==> config.mk <==
export PLATFORM = asap7
export DESIGN_NAME = glb_bank_arbiter
export DESIGN_NICKNAME = d
export VERILOG_FILES = /design/src/rtl/glb_bank_arbiter.sv
export SDC_FILE = /design/constraint.sdc
export NUM_CORES = 1
export LEC_CHECK = 0
export BUFFER_PORTS_ARGS = -buffer_cell BUFx4_ASAP7_75t_R
export CAP_MARGIN = 10
export CORE_MARGIN = 2
export CORE_UTILIZATION = 35
export CORNER = BC
export CTS_CLUSTER_DIAMETER = 50
export CTS_CLUSTER_SIZE = 8
export DETAILED_ROUTE_END_ITERATION = 8
export SETUP_SLACK_MARGIN = 10.0
export SYNTH_ARGS = -nofsm -noshare
export SYNTH_HDL_FRONTEND = slang
export SYNTH_SLANG_ARGS = --single-unit
==> constraint.sdc <==
# times in ps, capacitances in fF
create_clock -name clk -period 230 [get_ports clk]
set_input_delay 34.5 -clock clk [delete_from_list [all_inputs] [get_ports clk]]
set_output_delay 34.5 -clock clk [all_outputs]
set_load 5 [all_outputs]
==> src/rtl/glb_bank_arbiter.sv <==
// Round-robin arbiter sharing one GLB bank SRAM port among NUM_REQ requesters.
// Registers the bank command and routes read data back to the issuing requester.
module glb_bank_arbiter #(
    parameter int NUM_REQ         = 4,
    parameter int BANK_ADDR_WIDTH = 17,
    parameter int BANK_DATA_WIDTH = 64,
    parameter int BANK_RD_LATENCY = 1
) (
    input  logic                                  clk,
    input  logic                                  reset,
    input  logic [NUM_REQ-1:0]                    req_valid,
    input  logic [NUM_REQ-1:0]                    req_wr,
    input  logic [NUM_REQ*BANK_ADDR_WIDTH-1:0]    req_addr,
    input  logic [NUM_REQ*BANK_DATA_WIDTH-1:0]    req_wdata,
    input  logic [NUM_REQ*(BANK_DATA_WIDTH/8)-1:0] req_wstrb,
    output logic [NUM_REQ-1:0]                    req_ready,
    output logic                                  bank_en,
    output logic                                  bank_wr,
    output logic [BANK_ADDR_WIDTH-1:0]            bank_addr,
    output logic [BANK_DATA_WIDTH-1:0]            bank_wdata,
    output logic [BANK_DATA_WIDTH/8-1:0]          bank_wstrb,
    input  logic [BANK_DATA_WIDTH-1:0]            bank_rdata,
    output logic [NUM_REQ-1:0]                    rsp_valid,
    output logic [BANK_DATA_WIDTH-1:0]            rsp_data
);

    localparam int STRB_W = BANK_DATA_WIDTH / 8;
    localparam int PTR_W  = $clog2(NUM_REQ);
    localparam int PIPE_D = BANK_RD_LATENCY + 1;

    // Handshake: requester i transfers when req_valid[i] && req_ready[i]; it
    // holds valid and payload until then. req_ready is one-hot or zero.
    logic [PTR_W-1:0] rr_ptr;
    logic [PTR_W-1:0] grant_id;
    logic [PTR_W-1:0] cand;
    logic             grant_any;

    always_comb begin
        grant_any = 1'b0;
        grant_id  = '0;
        cand      = '0;
        for (int k = 0; k < NUM_REQ; k++) begin
            cand = PTR_W'((int'(rr_ptr) + k) % NUM_REQ);
            if (!grant_any && req_valid[cand]) begin
                grant_any = 1'b1;
                grant_id  = cand;
            end
        end
        if (reset) begin
            grant_any = 1'b0;
        end
    end

    always_comb begin
        req_ready = '0;
        if (grant_any) begin
            req_ready[grant_id] = 1'b1;
        end
    end

    logic                       sel_wr;
    logic [BANK_ADDR_WIDTH-1:0] sel_addr;
    logic [BANK_DATA_WIDTH-1:0] sel_wdata;
    logic [STRB_W-1:0]          sel_wstrb;

    assign sel_wr    = req_wr[grant_id];
    assign sel_addr  = req_addr[int'(grant_id)*BANK_ADDR_WIDTH +: BANK_ADDR_WIDTH];
    assign sel_wdata = req_wdata[int'(grant_id)*BANK_DATA_WIDTH +: BANK_DATA_WIDTH];
    assign sel_wstrb = req_wstrb[int'(grant_id)*STRB_W +: STRB_W];

    always_ff @(posedge clk) begin
        if (reset) begin
            rr_ptr <= '0;
        end else if (grant_any) begin
            rr_ptr <= (grant_id == PTR_W'(NUM_REQ - 1)) ? '0 : grant_id + 1'b1;
        end
    end

    // Data fields keep their last values between commands; only en/wr drop.
    always_ff @(posedge clk) begin
        if (reset) begin
            bank_en    <= 1'b0;
            bank_wr    <= 1'b0;
            bank_addr  <= '0;
            bank_wdata <= '0;
            bank_wstrb <= '0;
        end else if (grant_any) begin
            bank_en    <= 1'b1;
            bank_wr    <= sel_wr;
            bank_addr  <= sel_addr;
            bank_wdata <= sel_wdata;
            bank_wstrb <= sel_wstrb;
        end else begin
            bank_en <= 1'b0;
            bank_wr <= 1'b0;
        end
    end

    // Stage 0 lines up with the bank command; the tail lines up with bank_rdata.
    logic [PIPE_D-1:0]            pipe_valid;
    logic [PIPE_D-1:0][PTR_W-1:0] pipe_id;

    always_ff @(posedge clk) begin
        if (reset) begin
            pipe_valid <= '0;
            pipe_id    <= '0;
        end else begin
            pipe_valid <= {pipe_valid[PIPE_D-2:0], grant_any && !sel_wr};
            pipe_id    <= {pipe_id[PIPE_D-2:0], grant_id};
        end
    end

    always_ff @(posedge clk) begin
        if (reset) begin
            rsp_valid <= '0;
            rsp_data  <= '0;
        end else begin
            rsp_valid <= '0;
            if (pipe_valid[PIPE_D-1]) begin
                rsp_valid[pipe_id[PIPE_D-1]] <= 1'b1;
                rsp_data                     <= bank_rdata;
            end
        end
    end

endmodule

==> out/results.ini, run 1 <==
[finish]
num-fill-cells = 2086
antenna_cells = 0
finalNetCount = 2265
final_common_cell = BUFx4
seqCellArea_sq_um = 48.8
drive_gt1_share_pct = 62.8
multi_input_area_sq_um = 77.6
final_design_area_no_fill_sq_um = 225
final_cell_mix = BUFx4 (589), OA211x2 (246), INVx1 (167)
area_delta_synth_final_pct = 55.6
postLayoutCoreUtil_pct = 55.7

[clocking]
htree_levels = 4
cts_buffers = 17
worstSkewPairLatency_ps = 67
clockBufferDepth = 2
cts_tree = built
clockRootBuffer = BUFx4
cts_sinks = 167
clk_pin_slew_worst_paths_ps = 15

[routing]
drt_wl_total_um = 6740
wl_per_cell_um = 3.38
drc = 0
viasPerCell = 7.85
vias = 15700
drtIter0Drc = 524
drtPass1Iterations = 4
ant_nets = 0

[synthesis]
synth_cells = 1192
synth_xor_xnor_area_share_pct = 0.111
netlist_area_sq_um = 145
ys_seq_area_share_pct = 33.6
avgSynthCellArea_sq_um = 0.122
synth_nets = 1622
synthAdderAreaFrac_pct = 0
synth_comb_area_leader = compound AO/OA/AOI/OAI gates
yosys.area_share.simple_pct = 16.1
synth.distinct_cells = 26
yosysWarnings = 1
yosysTopAreaCell = DFFHQNx1
yosysTopAreaCellShare_pct = 33.6
synth-compound-area-share_pct = 37.3
synth_area_leaders = DFFHQNx1 (34%), OA211x2 (20%), AO221x1 (9.1%)
synth-seq-cells = 167

[placed_design]
hpwl_um = 5200
place.gp.congestion = 0.605
dpl_worst_slack_ps = 6.48
dpl_cell_area_sq_um = 206
io_buffer_count = 592

[run]
drv_cap = 0

[sta]
clock_skew_ps = 4.15
rsz0062_at_grt = yes
final-hold-violation-count = 0
layout_min_cycle_time_ps = 256
maxSlewHeadroom_pct = 56.0
worst_pin_slew_ps = 141
tns_ps = -889
fmax_mhz = 3910
holdWs_ps = 4.36
finalWorstSetupSlack_ps = -26.0
slew_violations = 0
period_share_pct = 111
setup_viol = 64

[global_routing]
grt_max_degree = 77
track_usage_pct = 12.8
grt_pass1_vias = 13700
grt_overflow_total = 0
grt_pass1_wl_um = 9150

[floorplan]
initial_core_util_pct = 35.8
dieArea_sq_um = 593
fp.dieW_um = 24.3
rows = 74
die_h_um = 24.3
core_region_area_sq_um = 405
io_pins = 593

[worst_setup_path]
cp-start-kind = flip-flop
arrival_ps = 222
cp-end-kind = output pin
required_ps = 196
criticalPathCategory = reg -> out
cp_max_fo = 4

[run_status]
violations = negative setup slack
outcome = complete, but fails checks

[hold_path]
hp-class = in -> reg

[pwr]
p_leak_nw = 150
power.density_nw_per_um2 = 22100
worst_ir_drop_vdd_mv = 7.52

[critical path: stages, from the launching register on]
cell	delay [ps]
DFFHQNx2	47
BUFx3	17
OA211x2	24
OAI21x1	14
BUFx6f	16
AND3x1	20
BUFx6f	15
[cells in the mapped netlist, drive strengths merged]
cell type and n:
AND3 7, OR2 3, AO32 89, NOR2 4, DFFHQN 167, AOI211 3, AOI221 1, OR4 1
AO221 90, INV 170, NOR3 1, AO21 1, OA211 246, NAND2 66, AO22 2, OR3 89
AND2 93, AND4 1, OA21 4, BUF 150, XNOR2 1, OAI21 3
[cell type report]
| class | instances | share of cell area (%) |
|---|---|---|
| clock inverter | 13 | 1.53 |
| timing repair buffer | 774 | 35.5 |
| tap | 148 | 1.92 |
| multi-input combinational | 705 | 34.4 |
| clock buffer | 19 | 1.65 |
| inverter | 170 | 3.32 |
| sequential | 167 | 21.6 |
[per-layer routing]
| metal | GRT usage [%] | routed length (um) |
|---|---|---|
| M2 | 24.9 | 2090 |
| M3 | 20.3 | 2610 |
| M4 | 9.86 | 1190 |
| M5 | 9.34 | 847 |
| M6 | 0 | 0 |
| M7 | 0 | 0 |
[state kept, by name, summed over array words and instances (netlist names)]
name	flops
bank_wr	1
bank_wdata	64
bank_addr	17
rr_ptr	2
rsp_data	64
pipe_valid	2
rsp_valid	4
bank_en	1
bank_wstrb	8
pipe_id	4
[final timing paths]
path / startpoint / slack (ps) / depth (start not counted) / to
worst max register to register: rr_ptr[1] / -26 / 8 / bank_wdata[35]
worst max-delay path: rr_ptr[1] / -26 / 6 / req_ready[1]
worst min-delay path: bank_rdata[53] / 4 / 3 / rsp_data[53]
worst min register to register: pipe_id[0] / 28 / 1 / pipe_id[2]
[cell families (layout without fill, tap and decap cells)]
logic type,count (synthesis),after routing
simple gates,265,265
flops,167,167
buf+inv,320,976
xor+xnor,1,1
compound gates,439,439
[what timing repair did]
item,4_1_cts,5_1_grt
pin swaps,9,62
setup endpoints to repair,11,94
hold buffers,70,15
resized for setup,26,38
gates cloned,2,7
setup buffers,13,9
hold endpoints to repair,72,15
[power breakdown]
part	switching, W	internal, W
Clock	0.000549	0.000512
Combinational	0.00114	0.00132
Sequential	0.0000702	0.00138
Total	0.00176	0.00322
[per-stage QoR]
step / total power (W) / std cells
after floorplan: 0.00299 / 1192
after global placement: 0.00375 / 1848
after detailed placement: 0.00376 / 1848
after CTS: 0.00490 / 1965
after global routing: 0.00512 / 1996
final: 0.00498 / 1996
No activity file was read; power rests on OpenSTA's default activity.
==> run 2: changes to the inputs <==
- PLACE_DENSITY_LB_ADDON: unset -> 0.08
==> out/results.ini, run 2 (same netlist as run 1, synthesis figures left out) <==
[placed_design]
dpl_cell_area_sq_um = 206
place.gp.congestion = 0.569
hpwl_um = 5060
io_buffer_count = 592
post-place-cells = 1842

[global_routing]
grt_overflow_total = 0
track_usage_pct = 12.6
grt_max_degree = 67
grt_pass1_vias = 13600
grt_pass1_wl_um = 9060

[floorplan]
io_pins = 593
fp.dieW_um = 24.3
die_h_um = 24.3
dieArea_sq_um = 593
rows = 74
core_region_area_sq_um = 405
initial_core_util_pct = 35.8

[routing]
drc = 0
viasPerCell = 7.86
drt_wl_total_um = 6840
drtIter0Drc = 592
wl_per_cell_um = 3.42
ant_nets = 0
drtPass1Iterations = 4
vias = 15700

[hold_path]
holdPathStages = 4
hp-class = in -> reg

[finish]
reg_top3 = bank_wdata (64), rsp_data (64), bank_addr (17)
multi_input_area_sq_um = 77.7
drive_gt1_share_pct = 62.9
seqCellArea_sq_um = 48.7
final_cell_mix = BUFx4 (589), OA211x2 (246), INVx1 (167)
postLayoutCoreUtil_pct = 56.3
final_design_area_no_fill_sq_um = 228
final_common_cell = BUFx4
layout.cells.non_filler = 1998
area_delta_synth_final_pct = 57.3
finalNetCount = 2267
num-fill-cells = 2170
antenna_cells = 0

[sta]
tns_ps = -542
layout_min_cycle_time_ps = 262
holdWs_ps = 5.05
clock_skew_ps = 2.92
fmax_mhz = 3820
finalWorstSetupSlack_ps = -31.9
worst_pin_slew_ps = 127
setup_viol = 82
final-hold-violation-count = 0
maxSlewHeadroom_pct = 60.2
slew_violations = 0
period_share_pct = 114
rsz0062_at_grt = yes

[run_status]
outcome = complete, but fails checks
violations = negative setup slack

[worst_setup_path]
crit_family = flip-flops
crit_chain = AND2x4 -> AOI211x1 -> BUFx3 -> OA21x2 -> AND3x1 -> BUFx6f
cpPeakStageDelay_ps = 50
arrival_ps = 227
rr_worst_depth = 10
required_ps = 196
criticalPathCategory = reg -> out
critPathBufInv = 2
cp-end-kind = output pin
cp_max_fo = 5
cpMaxStageDelayCell = DFFHQNx2
cp-start-kind = flip-flop
cp_num_cells = 6

[clocking]
clockBufferDepth = 2
clk_pin_slew_worst_paths_ps = 14
cts_sinks = 167
cts_tree = built
worstSkewPairLatency_ps = 64
htree_levels = 4
cts_buffers = 17
clockRootBuffer = BUFx4

[pwr]
p_leak_nw = 155
power.density_nw_per_um2 = 22600
worst_ir_drop_vdd_mv = 6.86

[run]
drv_cap = 0

run 2: changes by cell type in the layout (fill, tap and decap cells not counted), moves of 2 or more:
cell | before | now
CKINVDCx8 | 2 | 0
BUFx24 | 0 | 4
BUFx4f | 2 | 4
BUFx3 | 49 | 39
INVx8 | 2 | 0
CKINVDCx5p33 | 5 | 2
INVx5 | 1 | 4
BUFx12f | 16 | 26
BUFx2 | 86 | 74
BUFx6f | 33 | 47
run 2: final cells by class:
type                    count  share of cell area (%)
well taps                 148                    1.89
flip-flops and latches    167                    21.4
clock inverters             8                   0.563
multi-input cells         705                    34.1
repair buffers            776                    36.6
clock buffers              24                    2.13
inverters                 170                    3.28
run 2: final timing paths:
| path | startpoint | endpoint | slack (ps) |
|---|---|---|---|
| worst max register to register | rr_ptr[1] | bank_addr[11] | -12 |
| worst min-delay path | reset | rsp_valid[3] | 5 |
| worst max-delay path | rr_ptr[0] | req_ready[3] | -32 |
| worst min register to register | pipe_id[0] | pipe_id[2] | 32 |
run 2: repair_timing:
action | CTS | global route
gates resized for setup | 22 | 90
endpoints found under the hold margin | 72 | 4
hold buffers | 68 | 4
pin swaps | 36 | 82
setup endpoints to repair | 4 | 89
setup buffers | 14 | 10
gates cloned | 1 | 28
run 2: power by group:
part	internal (W)	switching, W	total, W
clock	0.000616	0.000483	0.00110
sequential	0.00138	0.0000749	0.00146
combinational	0.00142	0.00117	0.00259
total	0.00342	0.00173	0.00515
run 2: layer usage:
layer / share of wire (%) / GRT usage, % / routed length [um] / vias up
M1: - / - / - / 5708
M7: 0 / 0 / 0 / -
M5: 10 / 7.87 / 701 / 2
M6: 0.073 / 0 / 5 / 0
M3: 40 / 21.5 / 2740 / 1528
M4: 19 / 9.64 / 1280 / 400
M2: 31 / 24.1 / 2110 / 8069
run 2: through the flow:
stage / total power (W) / setup slack [ps]
after global placement: 0.00375 / 10.7
final: 0.00515 / -31.9
after global routing: 0.00529 / -43.7
after floorplan: 0.00299 / 13.9
after CTS: 0.00492 / -39.0
after detailed placement: 0.00376 / 7.81
run 2: worst reg2reg max path, stage delays in order, from the launching register on:
cell and delay, ps:
DFFHQNx1 47, BUFx3 18, OAI21x1 7, AO221x2 27, BUFx3 14, BUFx6f 15, BUFx12f 17, BUFx12f 25
OA211x2 26, OR3x1 20, AO32x1 23
==> run 3: changes to the inputs <==
- BUFFER_PORTS_ARGS: -buffer_cell BUFx4_ASAP7_75t_R -> -buffer_cell BUFx2_ASAP7_75t_R
- SLEW_MARGIN: unset -> 20
==> out/results.ini, run 3 (same netlist as run 1, synthesis figures left out) <==
[routing]
drtIter0Drc = 440
routedLengthm2_um = 2240
wl_m3_um = 2880
vias = 16200
drtPass1Iterations = 4
wl_m4_um = 1130
drt_wl_total_um = 6900
ant_nets = 0
drc = 0
viasPerCell = 7.62
wl_per_cell_um = 3.24

[finish]
postLayoutCoreUtil_pct = 53.9
final_cell_mix = BUFx2 (806), OA211x2 (246), INVx1 (166)
num-fill-cells = 2318
finalNetCount = 2401
drive_gt1_share_pct = 65.5
final_design_area_no_fill_sq_um = 218
area_delta_synth_final_pct = 50.5
antenna_cells = 0
final_common_cell = BUFx2
reg_top3 = bank_wdata (64), rsp_data (64), bank_addr (17)

[pwr]
switching_share_pct = 36.0
clockPowerShare_pct = 21.8
p_total_w = 0.00489
worst_ir_drop_vdd_mv = 6.72
power_frac_seq_pct = 29.8
p_int_w = 0.00313
p_leak_nw = 137
p_switching_w = 0.00176
power.density_nw_per_um2 = 22400
p_comb_share_pct = 48.4

[global_routing]
grt_pass1_wl_um = 9350
grt_max_degree = 65
grt_pass1_vias = 14300
track_usage_pct = 13.0
grt_overflow_total = 0

[clocking]
clockBufferDepth = 2
clk_pin_slew_worst_paths_ps = 14
cts_sinks = 167
clockRootBuffer = BUFx4
htree_levels = 4
cts_tree = built
worstSkewPairLatency_ps = 65
cts_buffers = 17

[sta]
holdWs_ps = 5.87
final-hold-violation-count = 0
worst_pin_slew_ps = 90.0
rsz0062_at_grt = yes
period_share_pct = 114
finalWorstSetupSlack_ps = -31.6
slew_violations = 0
setup_viol = 40
maxSlewHeadroom_pct = 71.9
clock_skew_ps = 2.97
fmax_mhz = 3820
layout_min_cycle_time_ps = 262

[floorplan]
rows = 74
die_h_um = 24.3
initial_core_util_pct = 35.8
fp.dieW_um = 24.3
core_region_area_sq_um = 405
dieArea_sq_um = 593
io_pins = 593

[hold_path]
hp-class = in -> reg
whs_endpoint = rsp_valid[2]
min_from = reset
holdPathStages = 4

[placed_design]
hpwl_um = 5060
dpl_cell_area_sq_um = 189
io_buffer_count = 592
place.gp.congestion = 0.588

[worst_setup_path]
worstReg2RegEnd = bank_wdata[4]
rrSetupSlack_ps = -8
rr_worst_depth = 10
arrival_ps = 227
crit_chain = BUFx6f -> OA211x2 -> OAI21x1 -> BUFx10 -> AND3x1 -> BUFx3
cp-end-kind = output pin
criticalPathCategory = reg -> out
r2r_start = rr_ptr[1]
cpPeakStageDelay_ps = 52
critPathBufInv = 3
required_ps = 196
cp_max_fo = 4
cpMaxStageDelayCell = DFFHQNx2
cp-start-kind = flip-flop
crit_family = buffers and inverters

[run_status]
violations = negative setup slack
outcome = complete, but fails checks

[run]
drv_cap = 0

==> run 3: repair_timing <==
item	in CTS	in global routing
gates cloned	3	15
hold endpoints to repair	155	2
pin swaps	43	89
gates resized for setup	18	62
hold buffers	214	2
setup buffers	15	8
setup endpoints to repair	4	93
==> run 3: layout make-up <==
| cell class | count | area [sq um] | share of cell area (%) |
|---|---|---|---|
| Inverter | 170 | 7.49 | 3.44 |
| Clock buffer | 21 | 4.18 | 1.92 |
| Sequential cell | 167 | 48.8 | 22.4 |
| Timing Repair Buffer | 910 | 73.8 | 33.8 |
| Multi-Input combinational cell | 705 | 77.6 | 35.6 |
| Tap cell | 148 | 4.32 | 1.98 |
| Clock inverter | 11 | 1.88 | 0.863 |
==> run 3: metrics by stage <==
step           setup slack, ps  setup TNS [ps]  instances
2_1_floorplan             13.9               0       1192
3_3_place_gp              8.22               0       1845
3_5_place_dp              7.36               0       1845
4_1_cts                  -34.3            -136       2109
5_1_grt                  -41.0            -542       2132
6_report                 -31.6            -326       2132
==> run 3: worst max-delay path by stage <==
stage / startpoint / end / slack [ps] / cells after the start
floorplan: rr_ptr[0] / req_ready[1] / 14 / 5
detailed placement: req_valid[1] / req_ready[2] / 7 / 7
finish: rr_ptr[1] / req_ready[1] / -32 / 6
CTS: rr_ptr[1] / req_ready[3] / -34 / 6
global route: rr_ptr[1] / req_ready[1] / -41 / 6
global placement: req_valid[1] / req_ready[0] / 8 / 7
==> run 3: tightest hold or removal path: stages <==
cell and delay (ps):
BUFx2 10, BUFx2 15, NOR2x1 10, AND3x1 13
==> run 3: power groups by stage <==
stage               Combinational (W)  Sequential (W)  Clock, W
floorplan                     0.00151         0.00148         0
global placement              0.00205         0.00149         0
detailed placement            0.00205         0.00149         0
CTS                           0.00221         0.00146   0.00107
global route                  0.00245         0.00146   0.00111
finish                        0.00236         0.00146   0.00106
==> run 3: layer usage <==
| layer | track usage, % | vias up |
|---|---|---|
| M1 | - | 5976 |
| M2 | 25.4 | 8453 |
| M3 | 23.2 | 1420 |
| M4 | 8.71 | 384 |
| M5 | 7.38 | 2 |
| M6 | 0 | 2 |
| M7 | 0 | - |
